==> src/rtl/uart_tx_cfg.sv <==
// -----------------------------------------------------------------------------
// uart_tx_cfg
//   Parametrised UART transmitter. Characters written by the host are queued in
//   an internal FIFO. A framing FSM drains the FIFO and serialises each
//   character as start / data (LSB first) / optional parity / stop bits. The FSM
//   is paced by a 16x oversampling enable.
//   Consecutive characters are framed back to back with no idle gap.
//
// Parameters
//   BAUD_RATE   serial bit rate in bps
//   CLOCK_RATE  clk_tx frequency in Hz
//   DATA_BITS   payload bits per frame (5..8)
//   PARITY      0 none, 1 even, 2 odd
//   STOP_BITS   1 or 2
//   FIFO_DEPTH  queue entries, power of two, >= 2
//
// Ports
//   clk_tx              clock
//   rst_clk_tx          asynchronous active-high reset
//   tx_din              character to queue
//   write_en            push tx_din (ignored while the FIFO is full)
//   tx_fifo_full        FIFO holds FIFO_DEPTH entries
//   tx_fifo_empty       FIFO holds no entries
//   tx_fifo_count       FIFO occupancy, 0..FIFO_DEPTH
//   txd_tx              serial output, idle high
//   tx_busy             a frame is in progress
//   tx_frame_indicator  00 idle, 01 start, 10 data, 11 parity/stop
//   tx_bit_indicator    one-clock pulse at the middle of each transmitted bit
// -----------------------------------------------------------------------------
module uart_tx_cfg #(
  parameter int BAUD_RATE  = 57_600,
  parameter int CLOCK_RATE = 50_000_000,
  parameter int DATA_BITS  = 8,
  parameter int PARITY     = 0,
  parameter int STOP_BITS  = 1,
  parameter int FIFO_DEPTH = 16,
  localparam int AW        = $clog2(FIFO_DEPTH)
) (
  input  logic                 clk_tx,
  input  logic                 rst_clk_tx,
  input  logic [DATA_BITS-1:0] tx_din,
  input  logic                 write_en,
  output logic                 tx_fifo_full,
  output logic                 tx_fifo_empty,
  output logic [AW:0]          tx_fifo_count,
  output logic                 txd_tx,
  output logic                 tx_busy,
  output logic [1:0]           tx_frame_indicator,
  output logic                 tx_bit_indicator
);

  // Rounded divider from clk_tx down to 16x the bit rate
  localparam int DIV = (CLOCK_RATE + 8 * BAUD_RATE) / (16 * BAUD_RATE);
  localparam int DW  = (DIV > 1) ? $clog2(DIV) : 1;
  localparam logic [DW-1:0] DIV_LAST = DW'(DIV - 1);
  localparam logic [DW-1:0] DIV_ONE  = DW'(1);

  localparam logic [AW:0] CNT_FULL  = (AW + 1)'(FIFO_DEPTH);
  localparam logic [AW:0] CNT_ZERO  = {(AW + 1){1'b0}};
  localparam logic [AW:0] CNT_ONE   = {{AW{1'b0}}, 1'b1};
  localparam logic [AW-1:0] PTR_ONE = {{(AW - 1){1'b0}}, 1'b1};

  localparam logic [2:0] DATA_LAST = 3'(DATA_BITS - 1);
  localparam logic       STOP_LAST = 1'(STOP_BITS - 1);

  // Framing FSM state encoding
  localparam logic [2:0] S_IDLE   = 3'd0;
  localparam logic [2:0] S_START  = 3'd1;
  localparam logic [2:0] S_DATA   = 3'd2;
  localparam logic [2:0] S_PARITY = 3'd3;
  localparam logic [2:0] S_STOP   = 3'd4;

  localparam logic [1:0] FI_IDLE  = 2'b00;
  localparam logic [1:0] FI_START = 2'b01;
  localparam logic [1:0] FI_DATA  = 2'b10;
  localparam logic [1:0] FI_TAIL  = 2'b11;

  // Parity over the payload only; odd mode inverts the even result
  function automatic logic calc_parity(input logic [DATA_BITS-1:0] d);
    logic p;
    p = ^d;
    if (PARITY == 2) begin
      calc_parity = ~p;
    end else begin
      calc_parity = p;
    end
  endfunction

  // ---------------------------------------------------------------------------
  // Baud-enable generator
  // ---------------------------------------------------------------------------
  logic [DW-1:0] baud_cnt_r;
  logic          baud_en_s;

  assign baud_en_s = (baud_cnt_r == DIV_LAST);

  // Free-running divider counter, wraps at DIV-1
  always_ff @(posedge clk_tx or posedge rst_clk_tx) begin
    if (rst_clk_tx) begin
      baud_cnt_r <= {DW{1'b0}};
    end else if (baud_en_s) begin
      baud_cnt_r <= {DW{1'b0}};
    end else begin
      baud_cnt_r <= baud_cnt_r + DIV_ONE;
    end
  end

  // ---------------------------------------------------------------------------
  // FIFO
  // ---------------------------------------------------------------------------
  logic [DATA_BITS-1:0] mem_r [FIFO_DEPTH];
  logic [AW-1:0]        wr_ptr_r;
  logic [AW-1:0]        rd_ptr_r;
  logic [AW:0]          count_r;
  logic [AW:0]          count_nxt;
  logic                 full_r;
  logic                 empty_r;
  logic                 push_s;
  logic                 pop_s;
  logic [DATA_BITS-1:0] head_s;

  // A write while full is dropped even if the FSM pops in the same cycle
  assign push_s = write_en & ~full_r;
  assign head_s = mem_r[rd_ptr_r];

  // Occupancy update; simultaneous push and pop leave it unchanged
  always_comb begin
    count_nxt = count_r;
    case ({push_s, pop_s})
      2'b10:   count_nxt = count_r + CNT_ONE;
      2'b01:   count_nxt = count_r - CNT_ONE;
      default: count_nxt = count_r;
    endcase
  end

  // Storage array; contents need no reset because occupancy gates all reads
  always_ff @(posedge clk_tx) begin
    if (push_s) begin
      mem_r[wr_ptr_r] <= tx_din;
    end
  end

  // Pointers, occupancy and registered full/empty flags
  always_ff @(posedge clk_tx or posedge rst_clk_tx) begin
    if (rst_clk_tx) begin
      wr_ptr_r <= {AW{1'b0}};
      rd_ptr_r <= {AW{1'b0}};
      count_r  <= CNT_ZERO;
      full_r   <= 1'b0;
      empty_r  <= 1'b1;
    end else begin
      if (push_s) begin
        wr_ptr_r <= wr_ptr_r + PTR_ONE;
      end
      if (pop_s) begin
        rd_ptr_r <= rd_ptr_r + PTR_ONE;
      end
      count_r <= count_nxt;
      full_r  <= (count_nxt == CNT_FULL);
      empty_r <= (count_nxt == CNT_ZERO);
    end
  end

  // ---------------------------------------------------------------------------
  // Framing FSM
  // ---------------------------------------------------------------------------
  logic [2:0]           state_r,    state_nxt;
  logic [3:0]           os_r,       os_nxt;
  logic [2:0]           bit_cnt_r,  bit_cnt_nxt;
  logic                 stop_cnt_r, stop_cnt_nxt;
  logic [DATA_BITS-1:0] shift_r,    shift_nxt;
  logic                 par_r,      par_nxt;
  logic                 txd_r,      txd_nxt;
  logic                 busy_r,     busy_nxt;
  logic [1:0]           frame_r,    frame_nxt;
  logic                 bit_ind_r,  bit_ind_nxt;
  logic                 os_last_s;
  logic                 load_s;

  assign os_last_s = (os_r == 4'd15);

  // Next-state logic; everything advances only on the 16x enable
  always_comb begin
    state_nxt    = state_r;
    os_nxt       = os_r;
    bit_cnt_nxt  = bit_cnt_r;
    stop_cnt_nxt = stop_cnt_r;
    shift_nxt    = shift_r;
    par_nxt      = par_r;
    txd_nxt      = txd_r;
    busy_nxt     = busy_r;
    frame_nxt    = frame_r;
    load_s       = 1'b0;
    pop_s        = 1'b0;
    bit_ind_nxt  = baud_en_s & (state_r != S_IDLE) & (os_r == 4'd7);

    if (baud_en_s) begin
      os_nxt = os_r + 4'd1;
      case (state_r)
        S_IDLE: begin
          os_nxt = 4'd0;
          if (!empty_r) begin
            load_s = 1'b1;
          end else begin
            txd_nxt   = 1'b1;
            busy_nxt  = 1'b0;
            frame_nxt = FI_IDLE;
          end
        end
        S_START: begin
          if (os_last_s) begin
            state_nxt   = S_DATA;
            bit_cnt_nxt = 3'd0;
            txd_nxt     = shift_r[0];
            frame_nxt   = FI_DATA;
          end else begin
            state_nxt = S_START;
          end
        end
        S_DATA: begin
          if (os_last_s) begin
            if (bit_cnt_r == DATA_LAST) begin
              frame_nxt = FI_TAIL;
              if (PARITY != 0) begin
                state_nxt = S_PARITY;
                txd_nxt   = par_r;
              end else begin
                state_nxt    = S_STOP;
                stop_cnt_nxt = 1'b0;
                txd_nxt      = 1'b1;
              end
            end else begin
              // Shift on the bit boundary; the new LSB drives the line next
              bit_cnt_nxt = bit_cnt_r + 3'd1;
              shift_nxt   = {1'b0, shift_r[DATA_BITS-1:1]};
              txd_nxt     = shift_r[1];
            end
          end else begin
            state_nxt = S_DATA;
          end
        end
        S_PARITY: begin
          if (os_last_s) begin
            state_nxt    = S_STOP;
            stop_cnt_nxt = 1'b0;
            txd_nxt      = 1'b1;
          end else begin
            state_nxt = S_PARITY;
          end
        end
        S_STOP: begin
          if (os_last_s) begin
            if (stop_cnt_r == STOP_LAST) begin
              if (!empty_r) begin
                // Chain straight into the next start bit
                load_s = 1'b1;
              end else begin
                state_nxt = S_IDLE;
                txd_nxt   = 1'b1;
                busy_nxt  = 1'b0;
                frame_nxt = FI_IDLE;
              end
            end else begin
              stop_cnt_nxt = stop_cnt_r + 1'b1;
            end
          end else begin
            state_nxt = S_STOP;
          end
        end
        default: begin
          state_nxt = S_IDLE;
          os_nxt    = 4'd0;
          txd_nxt   = 1'b1;
          busy_nxt  = 1'b0;
          frame_nxt = FI_IDLE;
        end
      endcase

      // Common frame start: take the FIFO head and drive the start bit
      if (load_s) begin
        pop_s     = 1'b1;
        shift_nxt = head_s;
        par_nxt   = calc_parity(head_s);
        txd_nxt   = 1'b0;
        os_nxt    = 4'd0;
        state_nxt = S_START;
        busy_nxt  = 1'b1;
        frame_nxt = FI_START;
      end else begin
        pop_s = 1'b0;
      end
    end else begin
      state_nxt = state_r;
    end
  end

  // FSM and output registers; reset returns the line to idle immediately
  always_ff @(posedge clk_tx or posedge rst_clk_tx) begin
    if (rst_clk_tx) begin
      state_r    <= S_IDLE;
      os_r       <= 4'd0;
      bit_cnt_r  <= 3'd0;
      stop_cnt_r <= 1'b0;
      shift_r    <= {DATA_BITS{1'b0}};
      par_r      <= 1'b0;
      txd_r      <= 1'b1;
      busy_r     <= 1'b0;
      frame_r    <= FI_IDLE;
      bit_ind_r  <= 1'b0;
    end else begin
      state_r    <= state_nxt;
      os_r       <= os_nxt;
      bit_cnt_r  <= bit_cnt_nxt;
      stop_cnt_r <= stop_cnt_nxt;
      shift_r    <= shift_nxt;
      par_r      <= par_nxt;
      txd_r      <= txd_nxt;
      busy_r     <= busy_nxt;
      frame_r    <= frame_nxt;
      bit_ind_r  <= bit_ind_nxt;
    end
  end

  assign tx_fifo_full       = full_r;
  assign tx_fifo_empty      = empty_r;
  assign tx_fifo_count      = count_r;
  assign txd_tx             = txd_r;
  assign tx_busy            = busy_r;
  assign tx_frame_indicator = frame_r;
  assign tx_bit_indicator   = bit_ind_r;

endmodule

==> config.mk <==
export PLATFORM = asap7
export DESIGN_NAME = uart_tx_cfg
export DESIGN_NICKNAME = d
export VERILOG_FILES = /design/src/rtl/uart_tx_cfg.sv
export SDC_FILE = /design/constraint.sdc
export NUM_CORES = 1
export LEC_CHECK = 0
export ABC_AREA = 1
export ABC_CLOCK_PERIOD_IN_PS = 230
export BUFFER_PORTS_ARGS = -buffer_cell BUFx2_ASAP7_75t_R
export CAP_MARGIN = 20
export CORE_UTILIZATION = 50
export CORNER = BC
export CTS_BUF_LIST = BUFx8_ASAP7_75t_R
export CTS_CLUSTER_SIZE = 14
export DETAILED_ROUTE_END_ITERATION = 10
export HOLD_SLACK_MARGIN = 10.0
export PLACE_DENSITY = 0.71
export SYNTH_ARGS = -nofsm -noshare
export SYNTH_HDL_FRONTEND = slang
export SYNTH_SLANG_ARGS = --single-unit
==> constraint.sdc <==
# times in ps, capacitances in fF
create_clock -name clk_tx -period 230 [get_ports clk_tx]
set_input_delay 23 -clock clk_tx [delete_from_list [all_inputs] [get_ports clk_tx]]
set_output_delay 23 -clock clk_tx [all_outputs]
set_load 0.5 [all_outputs]
# Yosys cells after proc, flatten, opt, wreduce, memory -nomap -nowiden
# Memory sizes are Yosys's and may differ from the RTL's.
# Cells that the tools add are included.
[classes]
addsub = 8
n_eq_ne = 30
n_bitwise = 4
reduce_logical = 16
mux = 58
[ops]
columns = ["op", "count"]
rows = [
  ["$mux W8", 4],
  ["$mux W3", 10],
  ["$mux W1", 25],
  ["$ne A3 B3 Y1 const B", 6],
  ["$mux W2", 8],
  ["$ne A2 B2 Y1 const B", 8],
  ["$pmux W3 S5", 1],
  ["$add A4 B1 Y4 const B", 3],
  ["$ne A4 B4 Y1 const B", 3],
  ["$reduce_and A6 Y1", 2],
  ["$pmux W2 S5", 1],
  ["$pmux W5 S2", 1],
  ["$reduce_and A5 Y1", 2],
  ["$mux W4", 2],
  ["$reduce_and A4 Y1", 2],
  ["$reduce_and A7 Y1", 1],
  ["$add A6 B1 Y6 const B", 1],
  ["$eq A3 B2 Y1 const B", 2],
  ["$eq A3 B3 Y1 const B", 2],
  ["$eq A6 B6 Y1 const B", 1],
  ["$mux W6", 1],
  ["$pmux W1 S3", 2],
  ["$pmux W3 S2", 1],
  ["$reduce_bool A2 Y1", 3],
  ["20 further kinds", 24],
]
[totals]
regBits = 45
memories = 1
out_inout_bits = 12
ramBits = 128
[mem_list]
columns = ["memory", "words", "word_bits", "read_ports", "rd_clocked_by_memory_dff", "wr", "line_no", "rtl"]
rows = [
  ["mem_r", 16, 8, 1, 0, 1, "111", "logic [DATA_BITS-1:0] mem_r [FIFO_DEPTH];"],
]

# Depth between registers and ports, before layout
[logic_depth]
depth_word = 10
ltp_mapped = 12

# Least setup slack after synthesis
# OpenSTA, ideal clock, no wires.
[synth_timing]
path_type = "reg-to-reg"
start = "register os_r[0]"
end = "register empty_r, in the netlist tx_fifo_empty"
setup_time_ps = 14.9
setup_slack_ps = -30.3
required_ps = 215.1
path_buffers = 0
stages_incl_launch_ff = 12
arrival_time_ps = 245.4
path_cell_list = "DFFASRHQNx1 -> NOR2x2 -> NAND2x2 -> AOI21x1 -> NAND2x2 -> NOR2x2 -> FAx1 -> INVx1 -> AND5x1 -> NOR2x1 -> XOR2x2 -> NOR2x1"
[synth_between]
elab_chain_cells = 9
[synth_rtl]
columns = ["element", "line_no", "rtl"]
rows = [
  ["start, declared", "168", "logic [3:0] os_r, os_nxt;"],
  ["start signal, assigned", "312", "os_r <= os_nxt;"],
  ["$eq A4 B4 Y1 (*)", "180", "assign os_last_s = (os_r == 4'd15);"],
  ["$mux W1 (*)", "252", "if (os_last_s) begin"],
  ["$pmux W1 S2 (*)", "199", "case (state_r)"],
  ["$mux W1 (*)", "197", "if (baud_en_s) begin"],
  ["$mux W1 (*)", "280", "if (load_s) begin"],
  ["$mux W1 (*)", "197", ""],
  ["$eq A2 B1 Y1 / $eq A2 B2 Y1 (equally long branches)", "129", "case ({push_s, pop_s})"],
  ["$pmux W5 S2 (*)", "129", ""],
  ["named net count_nxt[4]", "115", "logic [AW:0] count_nxt;"],
  ["$logic_not A5 Y1 (*)", "160", "empty_r <= (count_nxt == CNT_ZERO);"],
  ["end signal, assigned", "160", ""],
  ["end, declared", "117", "logic empty_r;"],
]
# Mark *: on every way through the listed nets, which the timed path passes. The rest lies on a longest branch. The select of a mux whose other input is x is not followed.
# A chain may end at the register's enable or synchronous reset.

# Final worst setup path
# Same ends and word-level chain as after synthesis.

==> metrics.cfg <==
[floorplan]
fp.dieW_um = 17.6
start_util_pct = 50.9
die_area_um2 = 310
core_um2 = 239
die_y_um = 17.6
rows = 57
io_pins = 23

[yosys]
synth_largest_area_cell = DFFHQNx1
ys_warn_count = 1
yosysSeqAreaShare_pct = 44.4
synthTopCellsByCount = INVx1 (149), AO21x1 (135), DFFHQNx1 (128)
async_flop_share_pct = 25.6
synth_comb_area_leader = compound AO/OA/AOI/OAI gates
synthAdderAreaFrac_pct = 0.168
synth-compound-area-share_pct = 27.7
ys_ff_latch = 172
yosys.area_share.simple_pct = 17.8
synth_xor_area_share_pct = 1.49
syn_inst = 950
synth-main-ff-cell = DFFHQNx1
synth_area_um2 = 122
avgSynthCellArea_um2 = 0.128
ys_top_cells_by_area = DFFHQNx1 (31%), DFFASRHQNx1 (14%), OA21x2 (9.9%), AO21x1 (9.7%), NOR2x1 (7.8%)
synth.distinct_cells = 34
netlist.area_leader.share_pct = 30.7
yosysMostFrequentCell = INVx1

[worst_setup_path]
crit_required_ps = 266
crit_path_end_kind = flip-flop
cp_max_fo = 3
crit_path_start_kind = flip-flop
cp.arrival_ps = 269
crit_type = flip-flop to flip-flop
r2r_slack_ps = -3

[drt]
dr_wl_m3_um = 1080
vias = 8129
via_per_inst = 6.87
ant_nets = 0
drt_iter0_drc = 170
drt-m2-wl_um = 967
topRoutingLayerUsed = M5
drcViolationCount = 0
drt_pass1_iterations = 4
wl_m4_um = 178
totalWireLength_um = 2260
drt-wirelength-per-cell_um = 1.91

[cells_and_area]
num_antenna_cells = 0
drive_above_1_share_pct = 26.5
syn_to_final_growth_pct = 12.0
nets = 1068

[power]
ir_drop_mv = 7.65
p_sw_uw = 1370
p_int_uw = 2990
power.leakage_uw = 0.0802
p_sw_share_pct = 31.5
power_frac_clock_pct = 19.3
seqPwrFrac_pct = 46.8
power.density_nw_per_um2 = 32000
combPwrFrac_pct = 33.9

[clock_tree]
cts-root-buf = BUFx8
clock_latency_ps = 50
clkTransAtPathRegs_ps = 16
ctsHtreeMaxLevel = 4
cts_buffer_depth = 2
cts_buffers = 17
tritoncts = done
clock_sinks = 172

[sta]
finalCritPeriodShare_pct = 101
report.final.slew_viol_count = 0
hold_viol = 0
slew_headroom_pct = 59.7
setup_viol = 2
tightest_slew_ps = 129
fin_tns_setup_ps = -5.19
rsz0062_at_grt = yes
setup_ws_ps = -2.72
period_needed_ps = 233
holdWs_ps = 14.7
finClkSkew_ps = 5.38
clock.fmax_ghz = 4.30

[global_routing]
grt_start_max_net_pins = 34
grt_pass1_wl_um = 3610
grt_usage_pct = 9.17
grt_pass1_vias = 7222
grt_overflow = 0

[job]
maxCapViolCount = 0

[outcome]
status = complete, but fails checks
violations = negative setup slack

[hold_path]
hp-class = input pin to flip-flop

[place]
gp_congestion = 0.568
dp_hpwl_um = 1550
portBuffers = 22

cells by family (layout without fill, tap and decap cells):
kind of cell             Yosys count  count (layout)
buffers and inverters            199             275
other                              1              44
AND/OR/NAND/NOR                  237             237
flip-flops                       172             172
AO/OA/AOI/OAI                    329             329
XOR/XNOR                          11              11
adder cells (fa/ha/maj)            1               1
path summary, 6_finish.rpt:
path / start / end / cells past startpoint
min in group asynchronous: rst_clk_tx / tx_fifo_count[3]$_DFF_PP0_ / 4
min: tx_din[0] / mem_r[5][0]$_DFFE_PP_ / 4
max in group asynchronous: rst_clk_tx / shift_r[1]$_DFFE_PP0P_ / 5
min reg2reg: shift_r[0]$_DFFE_PP0P_ / shift_r[0]$_DFFE_PP0P_ / 1
max: os_r[0]$_DFFE_PP0P_ / tx_fifo_empty$_DFF_PP1_ / 11
max reg2reg: os_r[0]$_DFFE_PP0P_ / tx_fifo_empty$_DFF_PP1_ / 11
worst max-delay path: stages, from the launching register on:
cell,delay [ps]
DFFASRHQNx1,50
NOR2x2,14
NAND2x2,8
AOI21x1,14
NAND2x2,11
NOR2x2,10
FAx1,21
INVx1,16
AND5x1,30
NOR2x1,13
XOR2x2,23
NOR2x1,7
cell type report:
type	count	area, um2
fill	1280	103
clock inverter	15	2.23
sequential	172	54.0
timing repair buffer	92	7.84
clock buffer	17	2.97
multi-input combinational	578	57.4
tie	44	1.92
tap	114	3.32
inverter	151	6.65
routing by layer:
layer	up-vias	track usage, %
M1	3237	-
M2	4485	23.5
M3	369	17.9
M5	0	1.90
M7	-	0
M6	0	0
M4	38	1.53
power by group through the flow:
stage,Combinational [uW],Clock [uW],Sequential [uW]
after floorplan,1320,0,2050
after global placement,1450,0,2080
after detailed placement,1460,0,2080
after CTS,1480,848,2040
after global routing,1550,880,2060
final,1480,843,2040
stage by stage:
step	instance area [um2]	power, uW	cells	util [%]	setup WS, ps
floorplan	124	3380	993	-	-28.1
global placement	130	3530	1132	54.2	3.77
detailed placement	130	3540	1132	54.2	-0.486
CTS	136	4370	1183	57.0	-0.596
global route	136	4490	1183	57.0	-10.2
finish	136	4360	1183	57.0	-2.72
layout by cell type (no fill, tap or decap), types with 5 or more instances in the layout:
master,Yosys,routed
OA211x2,7,7
DFFASRHQNx1,44,44
NAND2x2,6,6
TIEHIx1,1,44
INVx1,149,149
NAND2x1,86,86
OAI21x1,31,31
BUFx6f,1,6
DFFHQNx1,128,128
AO221x1,22,22
BUFx8,0,17
INVx2,1,5
XOR2x2,8,8
BUFx3,3,48
AND2x2,13,13
NOR2x1,109,109
AOI21x1,8,8
BUFx2,44,38
OA21x2,118,118
AO21x1,135,135
AND3x1,11,11
repair_timing:
| item | 4_1_cts | 5_1_grt |
|---|---|---|
| hold buffers | 16 | 0 |
| setup buffers | 3 | 0 |
| endpoints found under the setup margin | 3 | 3 |
| pin swaps | 4 | 1 |
| hold endpoints to repair | 63 | 0 |
| gates resized for setup | 1 | 1 |
state kept, by name (all words and copies together), names as in the netlist, 2 cells and up:
| signal | count |
|---|---|
| rd_ptr_r | 4 |
| tx_fifo_count | 5 |
| bit_cnt_r | 3 |
| tx_frame_indicator | 2 |
| os_r | 4 |
| wr_ptr_r | 4 |
| baud_cnt_r | 6 |
| mem_r | 128 |
| state_r | 3 |
| shift_r | 8 |
No activity file was read; power rests on OpenSTA's default activity.
